--- src/rtl/nibble_serial_add_ctrl.sv ---
// -----------------------------------------------------------------------------
// full_adder_4bit
//   Purpose : purely combinational 4-bit ripple adder with carry in/out. This is
//             the single arithmetic cell that the serial controller reuses once
//             per nibble.
//   Ports   : a_i, b_i  [3:0]  nibble operands
//             cin_i            carry into bit 0
//             sum_o     [3:0]  nibble sum
//             cout_o           carry out of bit 3
// -----------------------------------------------------------------------------
module full_adder_4bit (
   input  logic [3:0] a_i,
   input  logic [3:0] b_i,
   input  logic       cin_i,
   output logic [3:0] sum_o,
   output logic       cout_o
);

   logic [4:0] total;

   assign total  = {1'b0, a_i} + {1'b0, b_i} + {4'b0000, cin_i};
   assign sum_o  = total[3:0];
   assign cout_o = total[4];

endmodule

// -----------------------------------------------------------------------------
// nibble_serial_add_ctrl
//   Purpose : bit-serial (nibble-serial) wide add/subtract. One full_adder_4bit
//             is stepped across WIDTH-bit operands, least significant nibble
//             first, with the carry held in a register between nibbles. One
//             operation is in flight at a time; valid/ready on both sides.
//   Params  : WIDTH        operand/result width, multiple of 4 and >= 4
//   Ports   : clk          rising-edge clock
//             rst_n        asynchronous active-low reset
//             start_valid  request carries valid operands
//             start_ready  controller can accept (IDLE only)
//             operand_a    addend / minuend
//             operand_b    addend / subtrahend
//             carry_in     add: carry in, subtract: borrow in
//             sub          0 = A+B+cin, 1 = A-B-borrow
//             result       sum / difference
//             carry_out    add: carry, subtract: 1 = no borrow
//             overflow     two's-complement signed overflow
//             result_valid result/carry_out/overflow valid
//             result_ready consumer takes the result
//             busy         operation in RUN or DONE
// -----------------------------------------------------------------------------
module nibble_serial_add_ctrl #(
   parameter int WIDTH = 16
) (
   input  logic             clk,
   input  logic             rst_n,
   input  logic             start_valid,
   output logic             start_ready,
   input  logic [WIDTH-1:0] operand_a,
   input  logic [WIDTH-1:0] operand_b,
   input  logic             carry_in,
   input  logic             sub,
   output logic [WIDTH-1:0] result,
   output logic             carry_out,
   output logic             overflow,
   output logic             result_valid,
   input  logic             result_ready,
   output logic             busy
);

   localparam int NIBBLES = WIDTH / 4;
   // Keep the counter at least one bit wide so WIDTH=4 still elaborates.
   localparam int CNT_W   = (NIBBLES > 1) ? $clog2(NIBBLES) : 1;
   localparam logic [CNT_W-1:0] LAST_CNT = CNT_W'(NIBBLES - 1);

   generate
      if ((WIDTH < 4) || ((WIDTH % 4) != 0)) begin : g_bad_width
         $error("nibble_serial_add_ctrl: WIDTH must be a multiple of 4 and >= 4");
      end
   endgenerate

   typedef enum logic [1:0] {
      ST_IDLE = 2'd0,
      ST_RUN  = 2'd1,
      ST_DONE = 2'd2
   } state_t;

   state_t           state_q;
   logic [CNT_W-1:0] cnt_q;
   logic             carry_q;
   logic [WIDTH-1:0] a_sh_q;
   logic [WIDTH-1:0] b_sh_q;
   logic [WIDTH-1:0] result_q;
   logic             carry_out_q;
   logic             overflow_q;
   logic             result_valid_q;
   logic             busy_q;
   logic             start_ready_q;

   logic [3:0]       sum4;
   logic             cout4;
   logic [WIDTH-1:0] result_shift;
   logic             last_nibble;
   logic             ovf_nibble;

   // Single shared adder; subtraction arrives here already as A + ~B + ~borrow.
   full_adder_4bit u_fa (
      .a_i   (a_sh_q[3:0]),
      .b_i   (b_sh_q[3:0]),
      .cin_i (carry_q),
      .sum_o (sum4),
      .cout_o(cout4)
   );

   // New nibble enters at the top; after NIBBLES shifts the first nibble has
   // reached bit 0, so the result register ends up in natural bit order.
   generate
      if (NIBBLES == 1) begin : g_res_single
         assign result_shift = sum4;
      end else begin : g_res_multi
         assign result_shift = {sum4, result_q[WIDTH-1:4]};
      end
   endgenerate

   assign last_nibble = (cnt_q == LAST_CNT);

   // Signed overflow is decided by the top nibble alone: same-sign inputs
   // (after the optional inversion of B) producing a different-sign sum.
   assign ovf_nibble = (a_sh_q[3] == b_sh_q[3]) && (sum4[3] != a_sh_q[3]);

   always_ff @(posedge clk or negedge rst_n) begin
      if (!rst_n) begin
         state_q        <= ST_IDLE;
         cnt_q          <= '0;
         carry_q        <= 1'b0;
         a_sh_q         <= '0;
         b_sh_q         <= '0;
         result_q       <= '0;
         carry_out_q    <= 1'b0;
         overflow_q     <= 1'b0;
         result_valid_q <= 1'b0;
         busy_q         <= 1'b0;
         start_ready_q  <= 1'b1;
      end else begin
         case (state_q)
            ST_IDLE: begin
               if (start_valid) begin
                  a_sh_q        <= operand_a;
                  b_sh_q        <= sub ? ~operand_b : operand_b;
                  // Carry is always reloaded so nothing leaks from the previous op.
                  carry_q       <= sub ? ~carry_in : carry_in;
                  cnt_q         <= '0;
                  busy_q        <= 1'b1;
                  start_ready_q <= 1'b0;
                  state_q       <= ST_RUN;
               end
            end

            ST_RUN: begin
               result_q <= result_shift;
               a_sh_q   <= a_sh_q >> 4;
               b_sh_q   <= b_sh_q >> 4;
               carry_q  <= cout4;
               cnt_q    <= cnt_q + CNT_W'(1);
               if (last_nibble) begin
                  overflow_q     <= ovf_nibble;
                  carry_out_q    <= cout4;
                  result_valid_q <= 1'b1;
                  state_q        <= ST_DONE;
               end
            end

            ST_DONE: begin
               if (result_ready) begin
                  result_valid_q <= 1'b0;
                  busy_q         <= 1'b0;
                  start_ready_q  <= 1'b1;
                  state_q        <= ST_IDLE;
               end
            end

            default: begin
               state_q        <= ST_IDLE;
               result_valid_q <= 1'b0;
               busy_q         <= 1'b0;
               start_ready_q  <= 1'b1;
            end
         endcase
      end
   end

   assign start_ready  = start_ready_q;
   assign result       = result_q;
   assign carry_out    = carry_out_q;
   assign overflow     = overflow_q;
   assign result_valid = result_valid_q;
   assign busy         = busy_q;

endmodule

--- config.mk ---
export PLATFORM = asap7
export DESIGN_NAME = nibble_serial_add_ctrl
export DESIGN_NICKNAME = d
export VERILOG_FILES = /design/src/rtl/nibble_serial_add_ctrl.sv
export SDC_FILE = /design/constraint.sdc
export NUM_CORES = 1
export LEC_CHECK = 0
export ABC_AREA = 1
export BUFFER_PORTS_ARGS = -buffer_cell BUFx2_ASAP7_75t_R
export CORE_ASPECT_RATIO = 1.75
export CORE_MARGIN = 1
export CORE_UTILIZATION = 30
export CORNER = TC
export CTS_BUF_LIST = BUFx8_ASAP7_75t_R BUFx16f_ASAP7_75t_R
export CTS_CLUSTER_SIZE = 8
export DETAILED_ROUTE_END_ITERATION = 10
export PLACE_DENSITY = 0.56
export SYNTH_ARGS = -nofsm -noshare
export SYNTH_HDL_FRONTEND = slang
export SYNTH_SLANG_ARGS = --single-unit
--- constraint.sdc ---
# times in ps, capacitances in fF
create_clock -name clk -period 400 [get_ports clk]
set_clock_uncertainty 5 [all_clocks]
set_input_delay 40 -clock clk [delete_from_list [all_inputs] [get_ports clk]]
set_output_delay 40 -clock clk [all_outputs]
set_load 10 [all_outputs]
==> reports/results.ini, run 1 <==
[setup_path]
startpoint_type=flip-flop
crit_required_ps=428
cp_max_fo=4
reg2reg_depth=8
crit_type=flip-flop to flip-flop
slowest_stage=DFFASRHQNx1
regToRegStartpoint=carry_q$_DFFE_PN0P_
arrival_ps=343
cp-end-kind=flip-flop
path_cells=INVx1 > FAx1 > NOR2x1 > AOI21x1 > AOI21x1 > FAx1 > NOR2x1 > AO21x1
crit_path_start=carry_q$_DFFE_PN0P_
slowest_delay_ps=62

[grt]
grt_pass1_vias=2881
grt_usage=0.05250
grt_pass1_wl_mm=1.341
grt_max_degree=27
grt_overflow=0

[synthesis]
synthAdderAreaFrac=0.01359
synthXorXnorAreaFrac=0.06764
synth_seq_cells=58
yosysSeqAreaShare=0.4880
synth_top_cells_by_area=DFFASRHQNx1 (49%), NOR2x1 (10%), AO21x1 (10%)
syn_area_sq_um=45.05
synth-compound-area-share=0.2074
async_flop_share=1.000
yosys.area.top_type_share=0.4880
synth_comb_area_leader=compound AO/OA/AOI/OAI gates
synth-simple-area-share=0.1366
ys_warn_count=1
ys_top_cells_by_count=DFFASRHQNx1 (58), NOR2x1 (54), AO21x1 (52)
syn_avg_cell_area_sq_um=0.1527
synth_top_area_cell=DFFASRHQNx1
ys.flop_type=DFFASRHQNx1
syn_inst=295
synth_most_common_cell=DFFASRHQNx1
yosysUniqueCellTypes=26

[placed_design]
pre_cts_ws_ps=89.59
globalplace.congestion=0.5162
dp_cells=519
dp_hpwl_microns=620.5
port_buffers=58

[timing]
worst_slew_pin_slew_ps=119.9
relSlewSlack=0.6253
setup_tns_ps=0
setup_ws_ps=85.14
timing.final.crit_share=0.7872
rsz0062_at_grt=false
maxSlewViolCount=0
finalHoldViolCount=0
min_period_ps=314.9
setup_viol=0
fmax_ghz=3.176

[worst_hold_path]
hp-start=operand_a[13]
hp-class=primary input to flip-flop
holdPathStages=2

[clock_tree]
clock_sinks=58
h-tree-depth=3
ctsLongestPathBuffers=2
clk_pin_slew_worst_paths_ps=15
cts_setup_buffers=0
cts-root-buf=BUFx8
cts_buffers=9
clk_latency_ps=52
cts_tree=done

[floorplan]
rows=59
die_area_sq_um=205.1
pin_count=59
start_util=0.3063
die_width_microns=11.26
core_region_area_sq_um=147.1
die_y_microns=18.21

[pwr]
p_per_area_nw_per_um2=18830
internal-power_w=0.0005734
peakVddDrop_v=0.004984
sw_frac_of_total=0.4555
leakage_nw=32.36
p_comb_frac=0.530
seq_power_share=0.329
p_sw_w=0.0004797
power.share.clock=0.141

[routing]
drt_iter0_drc=58
m4_wirelength_microns=65
vias_per_cell=5.285
drt-m2-wl_microns=287
num_vias=2838
ant_nets=0
drcViolationCount=0
first_pass_iters=3
wl_microns=835
wl_per_cell_microns=1.555
wl_m3_microns=435

[finish]
multi_input_area_sq_um=19.16
seq_area_sq_um=21.99
final_nets=455
antenna_cells=0
layout-drive-gt1-share=0.2768
n_fill_cell=737
post_layout_nonfiller_instances=537
syn_to_final_growth_pct=24.18

[run_status]
outcome=finished clean

[run]
maxCapViolCount=0

==> path summary, 6_finish.rpt <==
| check | endpoint | slack (ps) |
|---|---|---|
| max reg2reg | result[15]$_DFFE_PN0P_ | 85 |
| max in group asynchronous | b_sh_q[15]$_DFFE_PN0P_ | 284 |
| min in group asynchronous | result[8]$_DFFE_PN0P_ | 14 |
| min | a_sh_q[13]$_DFFE_PN0P_ | 2 |
| max | result[15]$_DFFE_PN0P_ | 85 |
| min reg2reg | b_sh_q[12]$_DFFE_PN0P_ | 52 |
==> per-layer routing <==
metal	part of all wire	vias up	track usage
M2	0.34	1567	0.1017
M7	0	-	0
M5	0.055	0	0.02639
M4	0.078	41	0.02019
M3	0.52	111	0.1090
M1	-	1119	-
M6	0	0	0
==> power by group through the flow <==
stage / sequential [W] / combinational [W] / clock, W
after floorplan: 0.000343 / 0.000522 / 0
after global placement: 0.000350 / 0.000556 / 0
after detailed placement: 0.000351 / 0.000560 / 0
after CTS: 0.000348 / 0.000563 / 0.000152
after global routing: 0.000353 / 0.000586 / 0.000158
final: 0.000347 / 0.000558 / 0.000149
==> through the flow <==
stage / util / hold slack [ps] / instance area, sq um / total power, W
3_5_place_dp: 0.3655 / 51.93 / 53.77 / 0.0009114
4_1_cts: 0.3803 / 0.7941 / 55.94 / 0.001062
5_1_grt: 0.3803 / 0.01964 / 55.94 / 0.001096
3_3_place_gp: 0.3655 / 51.58 / 53.77 / 0.0009057
2_1_floorplan: - / 8.332 / 47.55 / 0.0008646
6_report: 0.3803 / 2.409 / 55.94 / 0.001053
==> flip-flops by register name (all words and copies together) (netlist names) <==
signal        flops
busy              1
result           16
cnt_q             2
start_ready       1
overflow          1
state_q           2
carry_out         1
result_valid      1
carry_q           1
b_sh_q           16
a_sh_q           16
==> cells by family after synthesis <==
logic type,count (synthesis)
flip-flops,58
AO/OA/AOI/OAI,89
other,1
adder cells (fa/ha/maj),3
buffers and inverters,56
AND/OR/NAND/NOR,69
XOR/XNOR,19
==> cell usage in the layout, fill, tap and decap left out <==
cell type / count
XNOR2x2: 4
INVx2: 3
AO21x2: 3
AO21x1: 52
OA21x2: 4
FAx1: 3
NAND2x1: 4
OAI21x1: 2
AND3x1: 3
BUFx6f: 1
INVx3: 2
TIEHIx1: 58
BUFx8: 9
DFFASRHQNx1: 58
INVx1: 41
XOR2x2: 15
AOI21x1: 6
AND2x2: 6
AO22x1: 4
NOR2x2: 1
BUFx3: 5
BUFx2: 60
OAI22x1: 18
NAND2x2: 1
INVx4: 2
NOR2x1: 54
==> critical path, delay by kind of cell (launching register included) <==
family	cells	cell delay (ps)
buffers and inverters	1	17
AND/OR/NAND/NOR	2	43
AO/OA/AOI/OAI	3	55
adder cells (fa/ha/maj)	2	113
flip-flops	1	62
==> layout make-up <==
type / instances / area share
Sequential cell: 58 / 0.3930
Tap cell: 118 / 0.06151
Multi-Input combinational cell: 180 / 0.3425
Clock buffer: 9 / 0.02815
Timing Repair Buffer: 66 / 0.08861
Tie cell: 58 / 0.04535
Clock inverter: 7 / 0.008079
Inverter: 41 / 0.03284
==> repair_timing <==
item / CTS / global route
endpoints found under the hold margin: 12 / 0
resized for setup: 0 / 0
hold buffers: 2 / 0
Power figures use the tool's default switching activity.
==> run 2: changes to the inputs <==
==> constraint.sdc (replaced) <==
# times in ps, capacitances in fF
create_clock -name clk -period 320 [get_ports clk]
set_clock_uncertainty 5 [all_clocks]
set_input_delay 32 -clock clk [delete_from_list [all_inputs] [get_ports clk]]
set_output_delay 32 -clock clk [all_outputs]
set_load 10 [all_outputs]
==> run 2 against run 1 <==
Register-to-register slack got worse by 55 ps. Sequential cell count unchanged. Non-clock buffer count increased by 6. Hold slack improved by 2.1 ps. Count of clock-buffer cells in the layout increased by 2. Cell count rose by 1.1%. Via count up 2.0%. Power grew 28%. Largest cell class unchanged. Routed wire length up 0.36%. Combinational power up 27%.
==> reports/results.ini, run 2 (synthesized netlist as in run 1, its figures left out) <==
[clock_tree]
cts_tree=done
clk_pin_slew_worst_paths_ps=14  ; about the same
cts_setup_buffers=0  ; unchanged
cts_buffers=9  ; unchanged
h-tree-depth=3  ; unchanged
clock_sinks=58  ; unchanged
ctsLongestPathBuffers=2  ; unchanged
cts-root-buf=BUFx8
clk_latency_ps=52  ; about the same

[finish]
final_nets=461  ; +1.3%
final_cell_mix=BUFx2 (63), DFFASRHQNx1 (58), TIEHIx1 (58)
layout-drive-gt1-share=0.2918  ; +0.01492
design_area_sq_um=56.72  ; +1.4%
layout_commonest_cell=BUFx2
n_fill_cell=748  ; +1.5%
antenna_cells=0  ; unchanged
syn_to_final_growth_pct=25.89

[timing]
min_period_ps=290.2  ; -24.67 ps
setup_tns_ps=0  ; unchanged
worst_slew_pin_slew_ps=119.3  ; -0.6378 ps
fmax_ghz=3.446  ; +8.5%
maxSlewViolCount=0  ; unchanged
setup_ws_ps=29.81  ; -55.33 ps
setup_viol=0  ; unchanged
relSlewSlack=0.6273  ; +0.001993
finalHoldViolCount=0  ; unchanged
timing.final.crit_share=0.9068  ; +0.1197
rsz0062_at_grt=false

[routing]
drcViolationCount=0  ; unchanged
wl_microns=838  ; +0.36%
first_pass_iters=2  ; -1
num_vias=2894  ; +2.0%
vias_per_cell=5.330  ; +0.85%
wl_per_cell_microns=1.543  ; -0.75%
drt_iter0_drc=71  ; +22%
ant_nets=0  ; unchanged

[floorplan]
start_util=0.3063  ; unchanged
die_area_sq_um=205.1  ; unchanged
die_width_microns=11.26  ; unchanged
die_y_microns=18.21  ; unchanged
rows=59  ; unchanged
core_region_area_sq_um=147.1  ; unchanged
pin_count=59  ; unchanged

[setup_path]
r2r_slack_ps=30  ; -55 ps
crit_type=flip-flop to flip-flop
arrival_ps=319  ; -24 ps
startpoint_type=flip-flop
cp_max_fo=3  ; -1
crit_required_ps=349  ; -79 ps
cp-end-kind=flip-flop

[grt]
grt_pass1_wl_mm=1.370  ; +2.2%
grt_max_degree=29  ; +7.4%
grt_usage=0.05383  ; +0.001330
grt_pass1_vias=2910  ; +1.0%
grt_overflow=0  ; unchanged

[pwr]
p_per_area_nw_per_um2=23750  ; +26%
power_w=0.001347  ; +28%
leakage_nw=33.40  ; +3.2%
peakVddDrop_v=0.005998  ; +20%

[placed_design]
port_buffers=58  ; unchanged
dp_hpwl_microns=624  ; +0.56%
globalplace.congestion=0.5134  ; -0.54%
pre_cts_ws_ps=32.75  ; -56.84 ps
dpl_cell_area_sq_um=54.09  ; +0.60%

[worst_hold_path]
hp-class=primary input to flip-flop

[run]
maxCapViolCount=0  ; unchanged

[run_status]
outcome=finished clean

## run 2: through the flow
step | hold slack, ps | util | instances
CTS | 2.040 | 0.3856 | 543
detailed placement | 50.02 | 0.3677 | 522
global placement | 49.83 | 0.3677 | 522
global route | 1.976 | 0.3856 | 543
finish | 4.495 | 0.3856 | 543
floorplan | 0.3324 | - | 352
## run 2: layer usage
metal	wire length, microns	track usage
M2	292	0.1059
M3	426	0.1108
M4	68	0.01859
M5	51	0.02881
M6	0	0
M7	0	0
## run 2: worst max-delay path, stage by stage (launching register included)
cell and delay (ps):
DFFASRHQNx1 61, INVx1 17, FAx1 42, NOR2x1 22
AOI21x1 18, AOI21x1 17, FAx1 55, NOR2x1 16
AO21x1 17
## run 2: layout make-up
type	instances	area [sq um]	area share
multi-input cells	180	19.16	0.3378
clock buffers	11	1.925	0.03393
inverters	41	1.837	0.03239
clock inverters	5	0.3353	0.005913
tie cells	58	2.537	0.04473
flip-flops and latches	58	21.99	0.3877
well taps	118	3.441	0.06067
repair buffers	72	5.497	0.09692
## run 2: power breakdown
part	internal [W]	total, W	switching [W]
Combinational	0.000274	0.000709	0.000435
Sequential	0.000351	0.000434	0.0000829
Clock	0.000121	0.000204	0.0000834
Total	0.000746	0.00135	0.000601
## run 2: final timing paths
| check | depth (start not counted) | start | endpoint |
|---|---|---|---|
| min reg2reg | 1 | b_sh_q[11]$_DFFE_PN0P_ | b_sh_q[11]$_DFFE_PN0P_ |
| max reg2reg | 8 | carry_q$_DFFE_PN0P_ | result[15]$_DFFE_PN0P_ |
| max in group asynchronous | 3 | rst_n | b_sh_q[15]$_DFFE_PN0P_ |
| min | 3 | operand_b[15] | b_sh_q[15]$_DFFE_PN0P_ |
| max | 8 | carry_q$_DFFE_PN0P_ | result[15]$_DFFE_PN0P_ |
| min in group asynchronous | 2 | rst_n | result[3]$_DFFE_PN0P_ |
## run 2: what timing repair did
action | 4_1_cts | 5_1_grt
resized for setup | 0 | 0
hold buffers | 5 | 0
hold endpoints to repair | 25 | 0
==> run 3: changes to the inputs <==
--- a/config.mk
+++ b/config.mk
@@ -14,7 +14,6 @@
 export CTS_BUF_LIST = BUFx8_ASAP7_75t_R BUFx16f_ASAP7_75t_R
 export CTS_CLUSTER_SIZE = 8
 export DETAILED_ROUTE_END_ITERATION = 10
-export PLACE_DENSITY = 0.56
 export SYNTH_ARGS = -nofsm -noshare
 export SYNTH_HDL_FRONTEND = slang
 export SYNTH_SLANG_ARGS = --single-unit
==> constraint.sdc (replaced) <==
# times in ps, capacitances in fF
create_clock -name clk -period 286 [get_ports clk]
set_clock_uncertainty 5 [all_clocks]
set_input_delay 28.6 -clock clk [delete_from_list [all_inputs] [get_ports clk]]
set_output_delay 28.6 -clock clk [all_outputs]
set_load 10 [all_outputs]
==> run 3 against run 2 <==
Sequential power up 9.9%. Largest cell class unchanged. The run now ends with negative setup slack unresolved. Clock power up 7%. Critical path depth unchanged. Via count up 3.0%.
==> reports/results.ini, run 3 (synthesized netlist as in run 1, its figures left out) <==
[run_status]
outcome=finished, violations left
violations=negative setup slack

[floorplan]
die_y_microns=18.21  ; unchanged
start_util=0.3063  ; unchanged
die_width_microns=11.26  ; unchanged
die_area_sq_um=205.1  ; unchanged
rows=59  ; unchanged
core_region_area_sq_um=147.1  ; unchanged
pin_count=59  ; unchanged

[timing]
timing.final.crit_share=1.022  ; +0.1155
min_period_ps=292.4  ; +2.213 ps
finalHoldViolCount=0  ; unchanged
setup_viol=1  ; +1
maxSlewViolCount=0  ; unchanged
setup_ws_ps=-6.399  ; -36.21 ps
worst_slew_pin_slew_ps=99.46  ; -19.80 ps
relSlewSlack=0.6892  ; +0.06187
rsz0062_at_grt=true
hold-worst-slack_ps=7.601  ; +3.106 ps
fmax_ghz=3.420  ; -0.76%

[placed_design]
dp_hpwl_microns=621.4  ; -0.42%
port_buffers=58  ; unchanged
globalplace.congestion=0.5366  ; +4.5%
pre_cts_ws_ps=-3.317  ; -36.06 ps

[finish]
layout-drive-gt1-share=0.3112  ; +0.01945
final_nets=473  ; +2.6%
layout_commonest_cell=BUFx2
final_cell_mix=BUFx2 (71), DFFASRHQNx1 (58), TIEHIx1 (58)
antenna_cells=0  ; unchanged
utilization=0.3905  ; +0.004956
syn_to_final_growth_pct=27.51

[grt]
grt_overflow=0  ; unchanged
grt_usage=0.05440  ; +0.0005704
grt_pass1_wl_mm=1.389  ; +1.4%
grt_pass1_vias=3062  ; +5.2%
grt_max_degree=42  ; +45%

[routing]
ant_nets=0  ; unchanged
drt_iter0_drc=36  ; -49%
wl_microns=847  ; +1.1%
num_vias=2981  ; +3.0%
wl_per_cell_microns=1.526  ; -1.1%
drt-m2-wl_microns=295  ; +1.0%
m4_wirelength_microns=68  ; unchanged
vias_per_cell=5.371  ; +0.78%
first_pass_iters=4  ; +2
drcViolationCount=0  ; unchanged
wl_m3_microns=429  ; +0.70%

[setup_path]
cpLargestDelayFamily=adder cells
crit_type=flip-flop to flip-flop
startpoint_type=flip-flop
crit_path_start=b_sh_q[0]$_DFFE_PN0P_
cp_max_fo=3  ; unchanged
path_cells=INVx1 > FAx1 > NOR2x1 > AOI21x1 > AOI21x1 > FAx1 > NOR2x1 > AO21x1
crit_required_ps=315  ; -34 ps
r2r_slack_ps=-6  ; -36 ps
slowest_stage=DFFASRHQNx1
slowest_delay_ps=60  ; about the same
arrival_ps=322  ; +2 ps
cp-end-kind=flip-flop
cp_num_buf_inv=1  ; unchanged
regToRegStartpoint=b_sh_q[0]$_DFFE_PN0P_

[clock_tree]
post_cts_resized=0  ; unchanged
h-tree-depth=3  ; unchanged
cts-root-buf=BUFx8
clk_pin_slew_worst_paths_ps=16  ; about the same
cts_tree=done
clock_sinks=58  ; unchanged
ctsLongestPathBuffers=2  ; unchanged
clk_latency_ps=53  ; about the same
cts_setup_buffers=0  ; unchanged
cts_buffers=9  ; unchanged

[worst_hold_path]
hp-start=operand_a[14]
hp-class=primary input to flip-flop

[pwr]
p_per_area_nw_per_um2=26250  ; +11%
leakage_nw=34.07  ; +2.0%
peakVddDrop_v=0.007151  ; +19%

[run]
maxCapViolCount=0  ; unchanged

## run 3: cell count changes in the layout (fill, tap and decap cells not counted), sizes merged
cell,before,now
INV,46,48
BUF,83,93
## run 3: through the flow
step,area [sq um],power (W),setup TNS (ps),instances
6_report,57.45,0.001508,-6.399,555
5_1_grt,57.45,0.001567,-14.94,555
4_1_cts,57.37,0.001520,-4.199,554
3_5_place_dp,54.38,0.001298,-3.317,526
3_3_place_gp,54.38,0.001286,0,526
2_1_floorplan,47.55,0.001209,-8.818,352
## run 3: path summary, 6_finish.rpt
kind	to	cells after the start
max in group asynchronous	b_sh_q[2]$_DFFE_PN0P_	5
setup reg to reg	result[15]$_DFFE_PN0P_	8
min in group asynchronous	start_ready$_DFFE_PN1P_	4
hold / removal	a_sh_q[14]$_DFFE_PN0P_	3
hold reg to reg	b_sh_q[5]$_DFFE_PN0P_	1
setup / recovery	result[15]$_DFFE_PN0P_	8
## run 3: report_power, final
group          switching (W)  internal, W  total, W
Clock               0.000101     0.000116  0.000218
Sequential         0.0000845     0.000392  0.000477
Combinational       0.000499     0.000315  0.000814
Total               0.000685     0.000823   0.00151
## run 3: area by class of cell
| cell class | count | area, sq um |
|---|---|---|
| repair buffers | 84 | 6.371 |
| clock buffers | 9 | 1.575 |
| inverters | 41 | 1.837 |
| fillers | 730 | 89.65 |
| clock inverters | 7 | 0.5395 |
| tie cells | 58 | 2.537 |
| multi-input cells | 180 | 19.16 |
| flip-flops and latches | 58 | 21.99 |
| well taps | 118 | 3.441 |
## run 3: routing by layer
metal,vias to the layer above,GRT usage,share of wire
M1,1155,-,-
M2,1644,0.1042,0.35
M3,138,0.1117,0.51
M4,44,0.02039,0.080
M5,0,0.03102,0.064
M6,0,0,0
M7,-,0,0
## run 3: repair_timing
| action | in CTS | in global routing |
|---|---|---|
| pin swaps | 1 | 0 |
| hold buffers | 12 | 1 |
| endpoints found under the setup margin | 1 | 1 |
| endpoints found under the hold margin | 25 | 1 |
## run 3: worst reg2reg max path, stage by stage (launching register included)
cell and delay [ps]:
DFFASRHQNx1 60, INVx1 17, FAx1 41, NOR2x1 25, AOI21x1 18, AOI21x1 17, FAx1 54, NOR2x1 17
AO21x1 20
